===== src/rtl/instr_loader_if.sv =====
// Byte-stream input and instruction RAM write port of the program loader.
// The loader is the slave end; the byte source / RAM model is the master end.
interface instr_loader_if #(
    parameter int addr_w      = 8,
    parameter int instr_width = 9
);
    logic [7:0]             byte_in;
    logic                   byte_valid;
    logic                   byte_ready;
    logic                   wr_en;
    logic [addr_w-1:0]      wr_addr;
    logic [instr_width-1:0] wr_data;

    modport master (
        output byte_in, byte_valid,
        input  byte_ready, wr_en, wr_addr, wr_data
    );

    modport slave (
        input  byte_in, byte_valid,
        output byte_ready, wr_en, wr_addr, wr_data
    );
endinterface


===== src/rtl/instr_loader.sv =====
// Program loader: packs byte pairs into instruction words, writes them from address 0.
// Define CHECKSUM_EN to require a trailing XOR checksum byte after the halt word.
//
// state   | meaning
// S_IDLE  | waiting for start after reset
// S_LO    | waiting for the low byte of a word
// S_HI    | waiting for the high byte of a word
// S_WRITE | wr_en high for one cycle, then decide halt/overflow/continue
// S_CHK   | waiting for the checksum byte (CHECKSUM_EN only)
// S_DONE  | load finished, done/error held until start
module instr_loader #(
    parameter int                     rom_size    = 256,
    parameter int                     instr_width = 9,
    parameter logic [instr_width-1:0] halt_word   = 9'b111000000
) (
    input  logic                      clk,
    input  logic                      reset_n,
    input  logic                      start,
    instr_loader_if.slave             bus,
    output logic [$clog2(rom_size):0] word_count,
    output logic                      busy,
    output logic                      done,
    output logic                      error
);
    localparam int               addr_w     = $clog2(rom_size);
    localparam logic [addr_w:0] full_count = (addr_w + 1)'(rom_size);

    typedef enum logic [2:0] {
        S_IDLE  = 3'd0,
        S_LO    = 3'd1,
        S_HI    = 3'd2,
        S_WRITE = 3'd3,
`ifdef CHECKSUM_EN
        S_CHK   = 3'd4,
`endif
        S_DONE  = 3'd5
    } state_t;

    state_t                 state;
    logic [7:0]             word_lo;
    logic                   wr_en_q;
    logic [addr_w-1:0]      wr_addr_q;
    logic [instr_width-1:0] wr_data_q;
    logic                   ready_c;
    logic                   take;
    logic [addr_w:0]        count_next;
`ifdef CHECKSUM_EN
    logic [7:0]             csum;
`endif

    always_comb begin
        ready_c = (state == S_LO) || (state == S_HI);
`ifdef CHECKSUM_EN
        if (state == S_CHK) ready_c = 1'b1;
`endif
    end

    assign take           = bus.byte_valid && ready_c;
    assign count_next     = word_count + 1'b1;
    assign bus.byte_ready = ready_c;
    assign bus.wr_en      = wr_en_q;
    assign bus.wr_addr    = wr_addr_q;
    assign bus.wr_data    = wr_data_q;

    always_ff @(posedge clk) begin
        if (!reset_n) begin
            state      <= S_IDLE;
            word_lo    <= '0;
            wr_en_q    <= 1'b0;
            wr_addr_q  <= '0;
            wr_data_q  <= '0;
            word_count <= '0;
            busy       <= 1'b0;
            done       <= 1'b0;
            error      <= 1'b0;
`ifdef CHECKSUM_EN
            csum       <= '0;
`endif
        end else begin
            wr_en_q <= 1'b0;
            case (state)
                S_IDLE, S_DONE: begin
                    if (start) begin
                        state      <= S_LO;
                        wr_addr_q  <= '0;
                        word_count <= '0;
                        error      <= 1'b0;
                        done       <= 1'b0;
                        busy       <= 1'b1;
`ifdef CHECKSUM_EN
                        csum       <= '0;
`endif
                    end
                end
                S_LO: begin
                    if (take) begin
                        word_lo <= bus.byte_in;
                        state   <= S_HI;
`ifdef CHECKSUM_EN
                        csum    <= csum ^ bus.byte_in;
`endif
                    end
                end
                S_HI: begin
                    if (take) begin
                        // upper bits of the high byte beyond instr_width are dropped
                        wr_data_q <= {bus.byte_in[instr_width-9:0], word_lo};
                        wr_addr_q <= word_count[addr_w-1:0];
                        wr_en_q   <= 1'b1;
                        state     <= S_WRITE;
`ifdef CHECKSUM_EN
                        csum      <= csum ^ bus.byte_in;
`endif
                    end
                end
                S_WRITE: begin
                    word_count <= count_next;
                    if (wr_data_q == halt_word) begin
`ifdef CHECKSUM_EN
                        state <= S_CHK;
`else
                        state <= S_DONE;
                        busy  <= 1'b0;
                        done  <= 1'b1;
                        error <= 1'b0;
`endif
                    end else if (count_next == full_count) begin
                        state <= S_DONE;
                        busy  <= 1'b0;
                        done  <= 1'b1;
                        error <= 1'b1;
                    end else begin
                        state <= S_LO;
                    end
                end
`ifdef CHECKSUM_EN
                S_CHK: begin
                    if (take) begin
                        state <= S_DONE;
                        busy  <= 1'b0;
                        done  <= 1'b1;
                        error <= (bus.byte_in != csum);
                    end
                end
`endif
                default: state <= S_IDLE;
            endcase
        end
    end
endmodule


===== src/flat_wrapper.sv =====
// flat-port wrapper written by rule: the top's interface ports become plain ports
module instr_loader_flat 
#(
    parameter int                     rom_size    = 256,
    parameter int                     instr_width = 9,
    parameter logic [instr_width-1:0] halt_word   = 9'b111000000
)
  (clk, reset_n, start, word_count, busy, done, error, bus_byte_in, bus_byte_valid, bus_byte_ready, bus_wr_en, bus_wr_addr, bus_wr_data);
  instr_loader_if #(.addr_w(8), .instr_width(instr_width)) bus_i ();
  input  logic clk;
  input  logic reset_n;
  input  logic start;
  output logic [$clog2(rom_size):0] word_count;
  output logic busy;
  output logic done;
  output logic error;
  input wire logic [$bits(bus_i.byte_in)-1:0] bus_byte_in;
  input wire logic [$bits(bus_i.byte_valid)-1:0] bus_byte_valid;
  output wire logic [$bits(bus_i.byte_ready)-1:0] bus_byte_ready;
  output wire logic [$bits(bus_i.wr_en)-1:0] bus_wr_en;
  output wire logic [$bits(bus_i.wr_addr)-1:0] bus_wr_addr;
  output wire logic [$bits(bus_i.wr_data)-1:0] bus_wr_data;
  assign bus_i.byte_in = bus_byte_in;
  assign bus_i.byte_valid = bus_byte_valid;
  assign bus_byte_ready = bus_i.byte_ready;
  assign bus_wr_en = bus_i.wr_en;
  assign bus_wr_addr = bus_i.wr_addr;
  assign bus_wr_data = bus_i.wr_data;
  instr_loader #(.rom_size(rom_size), .instr_width(instr_width), .halt_word(halt_word)) u_core (.clk(clk), .reset_n(reset_n), .start(start), .bus(bus_i), .word_count(word_count), .busy(busy), .done(done), .error(error));
endmodule

===== config.mk =====
export PLATFORM = ihp-sg13g2
export DESIGN_NAME = instr_loader_flat
export DESIGN_NICKNAME = d
export VERILOG_FILES = /design/src/rtl/instr_loader_if.sv /design/src/rtl/instr_loader.sv /design/src/flat_wrapper.sv
export SDC_FILE = /design/constraint.sdc
export NUM_CORES = 1
export LEC_CHECK = 0
export BUFFER_PORTS_ARGS = -buffer_cell sg13g2_buf_2
export CAP_MARGIN = 0
export CORE_MARGIN = 20
export CORE_UTILIZATION = 35
export DETAILED_ROUTE_END_ITERATION = 10
export GPL_ROUTABILITY_DRIVEN = 0
export HOLD_SLACK_MARGIN = 0.08
export SETUP_SLACK_MARGIN = 0.5
export SYNTH_ARGS = -nofsm -noshare
export SYNTH_HDL_FRONTEND = slang
export SYNTH_SLANG_ARGS = --single-unit

===== constraint.sdc =====
create_clock -name clk -period 1.02 [get_ports clk]
set_input_delay 0.204 -clock clk [delete_from_list [all_inputs] [get_ports clk]]
set_output_delay 0.204 -clock clk [all_outputs]
set_load 0.02 [all_outputs]

==> results.ini, run 1 <==
[outcome]
status = complete, but fails checks
violations = setup timing

[placement]
place_ws_ps = -3.11
port_buffers = 42
placed_cells = 312
dp.final_hpwl_um = 5340
placedInstanceArea_um2 = 4590

[routing]
drtPass1Iterations = 4
wl_um = 8220
vias = 1892
wl_metal3_um = 3220
ant_nets = 0
drt_iter0_drc = 127
drcViolationCount = 0
metal2Wirelength_um = 4860
routed-wl-metal4_um = 147
vias_per_cell = 5.07
wire_per_inst_um = 22.0
dr.max_layer_used = Metal4

[setup_path]
worstPathArrival_ps = 1140
critPathMaxFanout = 8
cp-start-kind = flop
path_class = reg -> reg
end_kind = flop
crit_required_ps = 1120

[timing]
rsz0062_at_grt = true
fin_tns_setup_ps = -67.0
whs_ps = 147
min_period_over_period = 1.01
maxSlewHeadroom = 0.919
drv_fanout = 0
period_needed_ps = 1030
finalSetupViolCount = 11
max_freq_mhz = 969
fin_worst_skew_ps = 5.51
drv_slew = 0
tightest_slew_ps = 203
worst_slack_ps = -11.7
hold_viol_final = 0

[cts]
cts.path.max_buffers = 2
cts_sinks = 41
root_buffer = buf_4
path_clk_slew_ps = 40
cts_tree = built
ctsHoldBuffers = 0
cts-buffers-inserted = 9
clkLatencyLatePin_ps = 230
ctsHtreeMaxLevel = 3

[finish]
final_design_area_no_fill_um2 = 6120
fill_cells = 486
diodes = 0
final_util = 0.612
area_growth_pct = 68.0
nets = 380
final_common_cell = buf_1
layout_common_cells = buf_1, buf_8, tiehi, dfrbpq_2, buf_2
seq_area_um2 = 2070
multi_input_comb_area_um2 = 1660
fin_cells = 373
drive_above_1_share = 0.416

[floorplanning]
die_y_um = 142
rows = 26
num_tap_cells = 0
die_width_um = 142
fp.dieArea_um2 = 20200
coreArea_um2 = 10000
io_pins = 43
start_util = 0.364

[synthesis]
ys_ff_latch = 41
yosys.area.top_type = dfrbpq_1
synth_top_cell_area_share = 0.552
yosys-top-cells-area = dfrbpq_1, a21oi_1, mux2_1, nand2_1, nand3b_1
ys_seq_area_frac = 0.552
yosys_warnings = 1
synth_area_um2 = 3640
avgSynthCellArea_um2 = 17.5
synthCells = 208
synth_cell_type_count = 27

[run]
maxCapViolations = 0

[power]
totalPowerFinal_mw = 3.32
power.density_nw_per_um2 = 542
p_leak_nw = 307
peakVddDrop_v = 0.0114

[grt]
grt_overflow = 0
grt_antenna_before_repair = 0
grt_pass1_vias = 1929
grt_use_total = 0.0575
grt_pass1_wl_um = 12600
grt_max_degree = 9

[min_path]
holdCritPathClass = in -> reg

## cells by family after synthesis
family | after synthesis | synth area share
AO/OA/AOI/OAI | 45 | 0.114
XOR/XNOR | 2 | 0.00797
buffers and inverters | 17 | 0.0443
flip-flops | 41 | 0.552
multiplexers | 9 | 0.0448
other | 1 | 0.00199
AND/OR/NAND/NOR | 93 | 0.235
## critical path, stage by stage, from the launching register on
cell and delay, ps:
dfrbpq_2 210, buf_2 90, buf_8 70, nor2b_2 60
a22oi_1 100, buf_8 110, buf_16 80, nand3b_1 120
a21oi_1 80
## flip-flops by register name, indices dropped and copies added (netlist names)
signal	cells
u_core.word_lo	8
u_core.bus.wr_data	9
u_core.error	1
u_core.state	3
u_core.word_count	9
u_core.bus.wr_en	1
u_core.bus.wr_addr	8
u_core.busy	1
u_core.done	1
## final timing paths
kind / start / end / slack, ps / depth (start not counted)
setup / recovery: u_core.state[0] / u_core.bus.wr_addr[3] / -10 / 8
setup reg to reg: u_core.state[0] / u_core.bus.wr_addr[3] / -10 / 8
hold reg to reg: u_core.word_lo[4] / u_core.word_lo[4] / 310 / 2
hold / removal: bus_byte_in[1] / u_core.word_lo[1] / 150 / 3
## power breakdown
| group | switching (mW) | internal [mW] |
|---|---|---|
| clock | 0.380 | 0.345 |
| combinational | 0.164 | 0.200 |
| sequential | 0.0137 | 2.21 |
| total | 0.557 | 2.76 |
## final cells by class
class                           instances  share of cell area
Multi-Input combinational cell        149               0.272
Tie cell                               41              0.0487
Timing Repair Buffer                  122               0.311
Clock buffer                            9              0.0214
Sequential cell                        41               0.338
Inverter                                4             0.00356
Clock inverter                          7             0.00623
## repair_timing
item | in CTS | in global routing
endpoints found under the setup margin | 72 | 72
setup buffers | 28 | 17
cloned | 0 | 0
gates resized for setup | 100 | 25
pin swaps | 15 | 24
## layer usage
| metal | up-vias | global-route usage |
|---|---|---|
| Metal3 | 28 | 0.0818 |
| Metal2 | 835 | 0.158 |
| Metal4 | 0 | 0 |
| Metal1 | 1029 | - |
| Metal5 | - | 0 |
## synth_stat cells
master and instances:
a21o_1 1, a21oi_1 33, a22oi_1 2, and2_1 13, and4_1 1, buf_1 5
buf_2 4, buf_4 3, buf_8 1, dfrbpq_1 41, inv_1 4, mux2_1 9
nand2_1 22, nand2b_1 11, nand3_1 1, nand3b_1 12, nand4_1 4, nor2_1 12
nor2b_1 7, nor3_1 5, nor4_1 1, o21ai_1 9, or2_2 1, or3_1 1
or4_1 2, tiehi 1, xnor2_1 2
No activity file was read; power rests on OpenSTA's default activity.
==> inputs of run 2 (changes only) <==
==> constraint.sdc (replaced) <==
create_clock -name clk -period 1.02 [get_ports clk]
set_input_delay 0.204 -clock clk [delete_from_list [all_inputs] [get_ports clk]]
set_output_delay 0.204 -clock clk [all_outputs]
set_load 0.05 [all_outputs]
==> run 2 against run 1 <==
  * The flow still finishes with violations (setup timing)
  * Clock skew is 2.4 ps lower
  * Core utilization is 1.1 points lower
  * Via count is 2.9% lower
==> results.ini, run 2 (synthesized netlist as in run 1, its figures left out) <==
[outcome]
status = complete, but fails checks
violations = setup timing

[run]
maxCapViolations = 0

[grt]
metal3_usage = 0.0720
top_usage_layer = Metal2
grt_use_metal2 = 0.142
grtUsagemetal4 = 0
grt_pass1_vias = 1798
grt_pass1_wl_um = 11300
grt_use_total = 0.0513
grt_max_degree = 9
grt_antenna_before_repair = 0
grt_overflow = 0

[floorplanning]
die_y_um = 142
num_tap_cells = 0
start_util = 0.364
rows = 26
die_width_um = 142
io_pins = 43
coreArea_um2 = 10000
fp.dieArea_um2 = 20200

[timing]
tightest_slew_ps = 187
finalSetupViolCount = 1
rsz0062_at_grt = true
drv_fanout = 0
min_period_over_period = 1.01
fin_tns_setup_ps = -7.47
worst_slack_ps = -7.47
drv_slew = 0
maxSlewHeadroom = 0.925
period_needed_ps = 1030
fin_worst_skew_ps = 3.09
hold_viol_final = 0
max_freq_mhz = 973

[routing]
vias_per_cell = 5.02
drcViolationCount = 0
wire_per_inst_um = 21.3
drtPass1Iterations = 4
ant_nets = 0
wl_um = 7790
vias = 1838
drt_iter0_drc = 89

[setup_path]
r2r_slack_ps = -7
end_kind = flop
rr_endpoint = u_core.bus.wr_addr[0]
cp-start-kind = flop
critPathMaxFanout = 8
worstPathArrival_ps = 1140
path_class = reg -> reg
crit_required_ps = 1130
reg2regPathDepth = 8
regToRegStartpoint = u_core.state[0]

[min_path]
min-delay-start = bus_byte_in[2]
min_to = u_core.word_lo[2]
holdCritPathClass = in -> reg
hold_depth = 3

[finish]
area_growth_pct = 64.9
final_common_cell = buf_1
diodes = 0
nets = 373
fill_cells = 515
drive_above_1_share = 0.421
final_util = 0.601
layout_common_cells = buf_1, buf_8, tiehi, dfrbpq_2, buf_2

[power]
internal_power_mw = 2.74
p_leak_nw = 308
power.density_nw_per_um2 = 552
combPwrFrac = 0.107
pwr-share-clk = 0.221
totalPowerFinal_mw = 3.32
peakVddDrop_v = 0.00596
power_frac_seq = 0.671
p_switching_uw = 574
sw_frac_of_total = 0.173

[cts]
clkLatencyLatePin_ps = 230
ctsHoldBuffers = 0
cts.path.max_buffers = 2
path_clk_slew_ps = 50
cts-buffers-inserted = 9
ctsHtreeMaxLevel = 3
cts_sinks = 41
cts_tree = built
root_buffer = buf_4

[placement]
port_buffers = 42
dp.final_hpwl_um = 5080

==> run 2: cell types whose count changed in the layout (fill, tap and decap cells not counted), sizes merged <==
cell,change
buf,-7
==> run 2: timing repair <==
| action | CTS | global route |
|---|---|---|
| pin swaps | 3 | 23 |
| setup buffers | 28 | 18 |
| endpoints found under the setup margin | 72 | 72 |
| resized for setup | 107 | 42 |
==> run 2: how the worst max path moves through the flow <==
stage                              start                    end  slack, ps  cells past startpoint
floorplan           u_core.word_count[0]            u_core.busy        -80                      5
global placement         u_core.state[0]      u_core.word_lo[7]         40                      5
detailed placement        bus_byte_valid  u_core.bus.wr_addr[0]         20                      6
CTS                      u_core.state[0]         bus_byte_ready          2                      4
global route             u_core.state[0]  u_core.bus.wr_addr[0]        -50                      6
finish                   u_core.state[0]  u_core.bus.wr_addr[0]         -7                      8
==> run 2: power groups by stage <==
stage               combinational (mW)  clock, mW  sequential, mW
floorplan                        0.192          0            2.26
global placement                 0.245          0            2.25
detailed placement               0.246          0            2.25
CTS                              0.293      0.749            2.22
global route                     0.381      0.823            2.22
finish                           0.355      0.734            2.23
==> run 2: layout make-up <==
| cell class | instances | area [um^2] | share of cell area |
|---|---|---|---|
| clock buffers | 9 | 131 | 0.0218 |
| clock inverters | 7 | 38.1 | 0.00634 |
| inverters | 4 | 21.8 | 0.00363 |
| multi-input cells | 149 | 1650 | 0.275 |
| flip-flops and latches | 41 | 2060 | 0.344 |
| tie cells | 41 | 298 | 0.0495 |
| repair buffers | 115 | 1800 | 0.300 |
==> run 2: metal layers <==
layer	wire length [um]	part of all wire
Metal4	105	0.013
Metal5	0	0
Metal2	4810	0.62
Metal3	2880	0.37
==> run 2: through the flow <==
stage | std cells | instance area [um^2] | setup WS, ps | hold WS, ps
after floorplan | 248 | 4110 | -81.1 | 277
after global placement | 304 | 4520 | 38.5 | 284
after detailed placement | 304 | 4520 | 23.6 | 287
after CTS | 348 | 5580 | 2.21 | 127
after global routing | 366 | 6010 | -50.7 | 117
final | 366 | 6010 | -7.47 | 139
==> run 2: critical path, cell delays in order (launching register included) <==
cell and delay [ps]:
dfrbpq_2 200, buf_8 80, nand2b_1 100, buf_1 80, buf_1 70, nor2_2 60
buf_8 90, nand3b_1 130, a21oi_2 90
==> inputs of run 3 (changes only) <==
- SETUP_SLACK_MARGIN: 0.5 -> 0.15
==> run 3 against run 2 <==
  * The flow now finishes without violations
  * Power shrank 2.2%
  * Core utilization shrank 7.9 points
  * Cell count shrank 6.6%
  * Sequential power is essentially flat
  * Routed wire length shrank 6.4%
  * Highest routed layer unchanged
==> results.ini, run 3 (synthesized netlist as in run 1, its figures left out) <==
[grt]
grt_pass1_vias = 1723
grt_overflow = 0
grt_use_total = 0.0505
grt_antenna_before_repair = 0
grt_pass1_wl_um = 11000
grt_max_degree = 9

[setup_path]
crit_path_cell_trace = buf_2 > nand2b_1 > a21oi_2 > buf_8
end_kind = primary output
max_stage_delay_ps = 190
critPathMaxFanout = 3
cpLargestDelayFamily = flip-flops
worst_path_max_delay_cell = dfrbpq_2
cp-start-kind = flop
r2r_slack_ps = 30
path_class = reg -> out
crit_required_ps = 820
worstPathArrival_ps = 800
rr_endpoint = u_core.word_count[6]
regToRegStartpoint = u_core.state[0]
reg2regPathDepth = 8
path_buf_inv = 2

[cts]
ctsHtreeMaxLevel = 3
cts_tree = built
ctsHoldBuffers = 0
cts_sinks = 41
cts-buffers-inserted = 9
root_buffer = buf_4
clkLatencyLatePin_ps = 230
path_clk_slew_ps = 40
cts.path.max_buffers = 2

[run]
maxCapViolations = 0

[routing]
ant_nets = 0
vias_per_cell = 5.08
metal2Wirelength_um = 4090
vias = 1737
drt_iter0_drc = 107
wire_per_inst_um = 21.3
wl_um = 7290
drtPass1Iterations = 4
wl_metal3_um = 3030
routed-wl-metal4_um = 166
drcViolationCount = 0

[finish]
area_growth_pct = 43.3
nets = 349
diodes = 0
drive_above_1_share = 0.310
layout_common_cells = buf_2, tiehi, dfrbpq_1, a21oi_1
final_design_area_no_fill_um2 = 5220
final_common_cell = buf_2
final_util = 0.522

[floorplanning]
die_y_um = 142
rows = 26
io_pins = 43
coreArea_um2 = 10000
die_width_um = 142
start_util = 0.364
fp.dieArea_um2 = 20200
num_tap_cells = 0

[min_path]
hold_depth = 3
min_to = u_core.word_lo[5]
holdCritPathClass = in -> reg
min-delay-start = bus_byte_in[5]

[placement]
placedInstanceArea_um2 = 4500
dp.final_hpwl_um = 5360
port_buffers = 42

[timing]
hold_viol_final = 0
drv_slew = 0
min_period_over_period = 0.982
whs_ps = 143
rsz0062_at_grt = true
fin_worst_skew_ps = 5.02
drv_fanout = 0
max_freq_mhz = 998
tightest_slew_ps = 199
maxSlewHeadroom = 0.921
period_needed_ps = 1000
fin_tns_setup_ps = 0
finalSetupViolCount = 0

[outcome]
status = finished clean

[power]
p_leak_nw = 331
peakVddDrop_v = 0.00683
power.density_nw_per_um2 = 621

run 3: cell types whose count changed in the layout (fill, tap and decap cells not counted), moves of 2 or more:
| cell | previous run | this run |
|---|---|---|
| dfrbpq_2 | 31 | 7 |
| a21oi_1 | 20 | 28 |
| nor3_1 | 2 | 4 |
| a21oi_2 | 13 | 5 |
| buf_8 | 41 | 22 |
| buf_2 | 21 | 43 |
| nand2_2 | 16 | 4 |
| buf_16 | 6 | 1 |
| nor3_2 | 3 | 1 |
| nand2_1 | 6 | 18 |
| dfrbpq_1 | 10 | 34 |
| buf_1 | 43 | 22 |
run 3: worst min-delay path: cells and delay by family:
kind                   cells  cell delay (ps)
AOI/OAI and AO/OA          1               50
buffers and inverters      1               60
and+or+nand+nor            1               30
run 3: per-stage QoR:
| stage | power (mW) | instances | setup WS [ps] |
|---|---|---|---|
| after CTS | 3.26 | 338 | -6.88 |
| after floorplan | 2.43 | 248 | -81.1 |
| after global placement | 2.48 | 310 | 6.15 |
| after global routing | 3.36 | 342 | -62.2 |
| after detailed placement | 2.48 | 310 | -14.3 |
| final | 3.24 | 342 | 18.1 |
run 3: per-layer routing:
layer,vias to the layer above,part of all wire,track usage
Metal1,966,-,-
Metal2,732,0.56,0.134
Metal3,39,0.42,0.0752
Metal4,0,0.023,0
Metal5,-,0,0
run 3: where the power goes:
part | internal, mW | switching, mW | total [mW]
clock network | 0.345 | 0.379 | 0.724
logic | 0.146 | 0.155 | 0.301
registers | 2.21 | 0.0113 | 2.22
total | 2.70 | 0.545 | 3.24
run 3: area by class of cell:
cell class	instances	area, um^2
clock buffer	9	131
clock inverter	7	38.1
fill	577	4780
inverter	4	21.8
multi-input combinational	149	1550
sequential	41	2020
tie	41	298
timing repair buffer	91	1160
run 3: worst max-delay path by stage:
stage | start | end | slack (ps) | depth (start not counted)
2_1_floorplan | u_core.word_count[0] | u_core.busy | -80 | 5
3_3_place_gp | bus_byte_valid | u_core.bus.wr_addr[0] | 6 | 6
3_5_place_dp | bus_byte_valid | u_core.bus.wr_addr[2] | -10 | 6
4_1_cts | u_core.state[0] | bus_byte_ready | -7 | 4
5_1_grt | u_core.state[0] | u_core.bus.wr_addr[2] | -60 | 6
6_report | u_core.state[0] | bus_byte_ready | 20 | 4
run 3: repair_timing:
item	CTS	global route
resized for setup	49	24
setup buffers	12	4
pin swaps	16	7
hold endpoints to repair	0	0
endpoints found under the setup margin	46	48
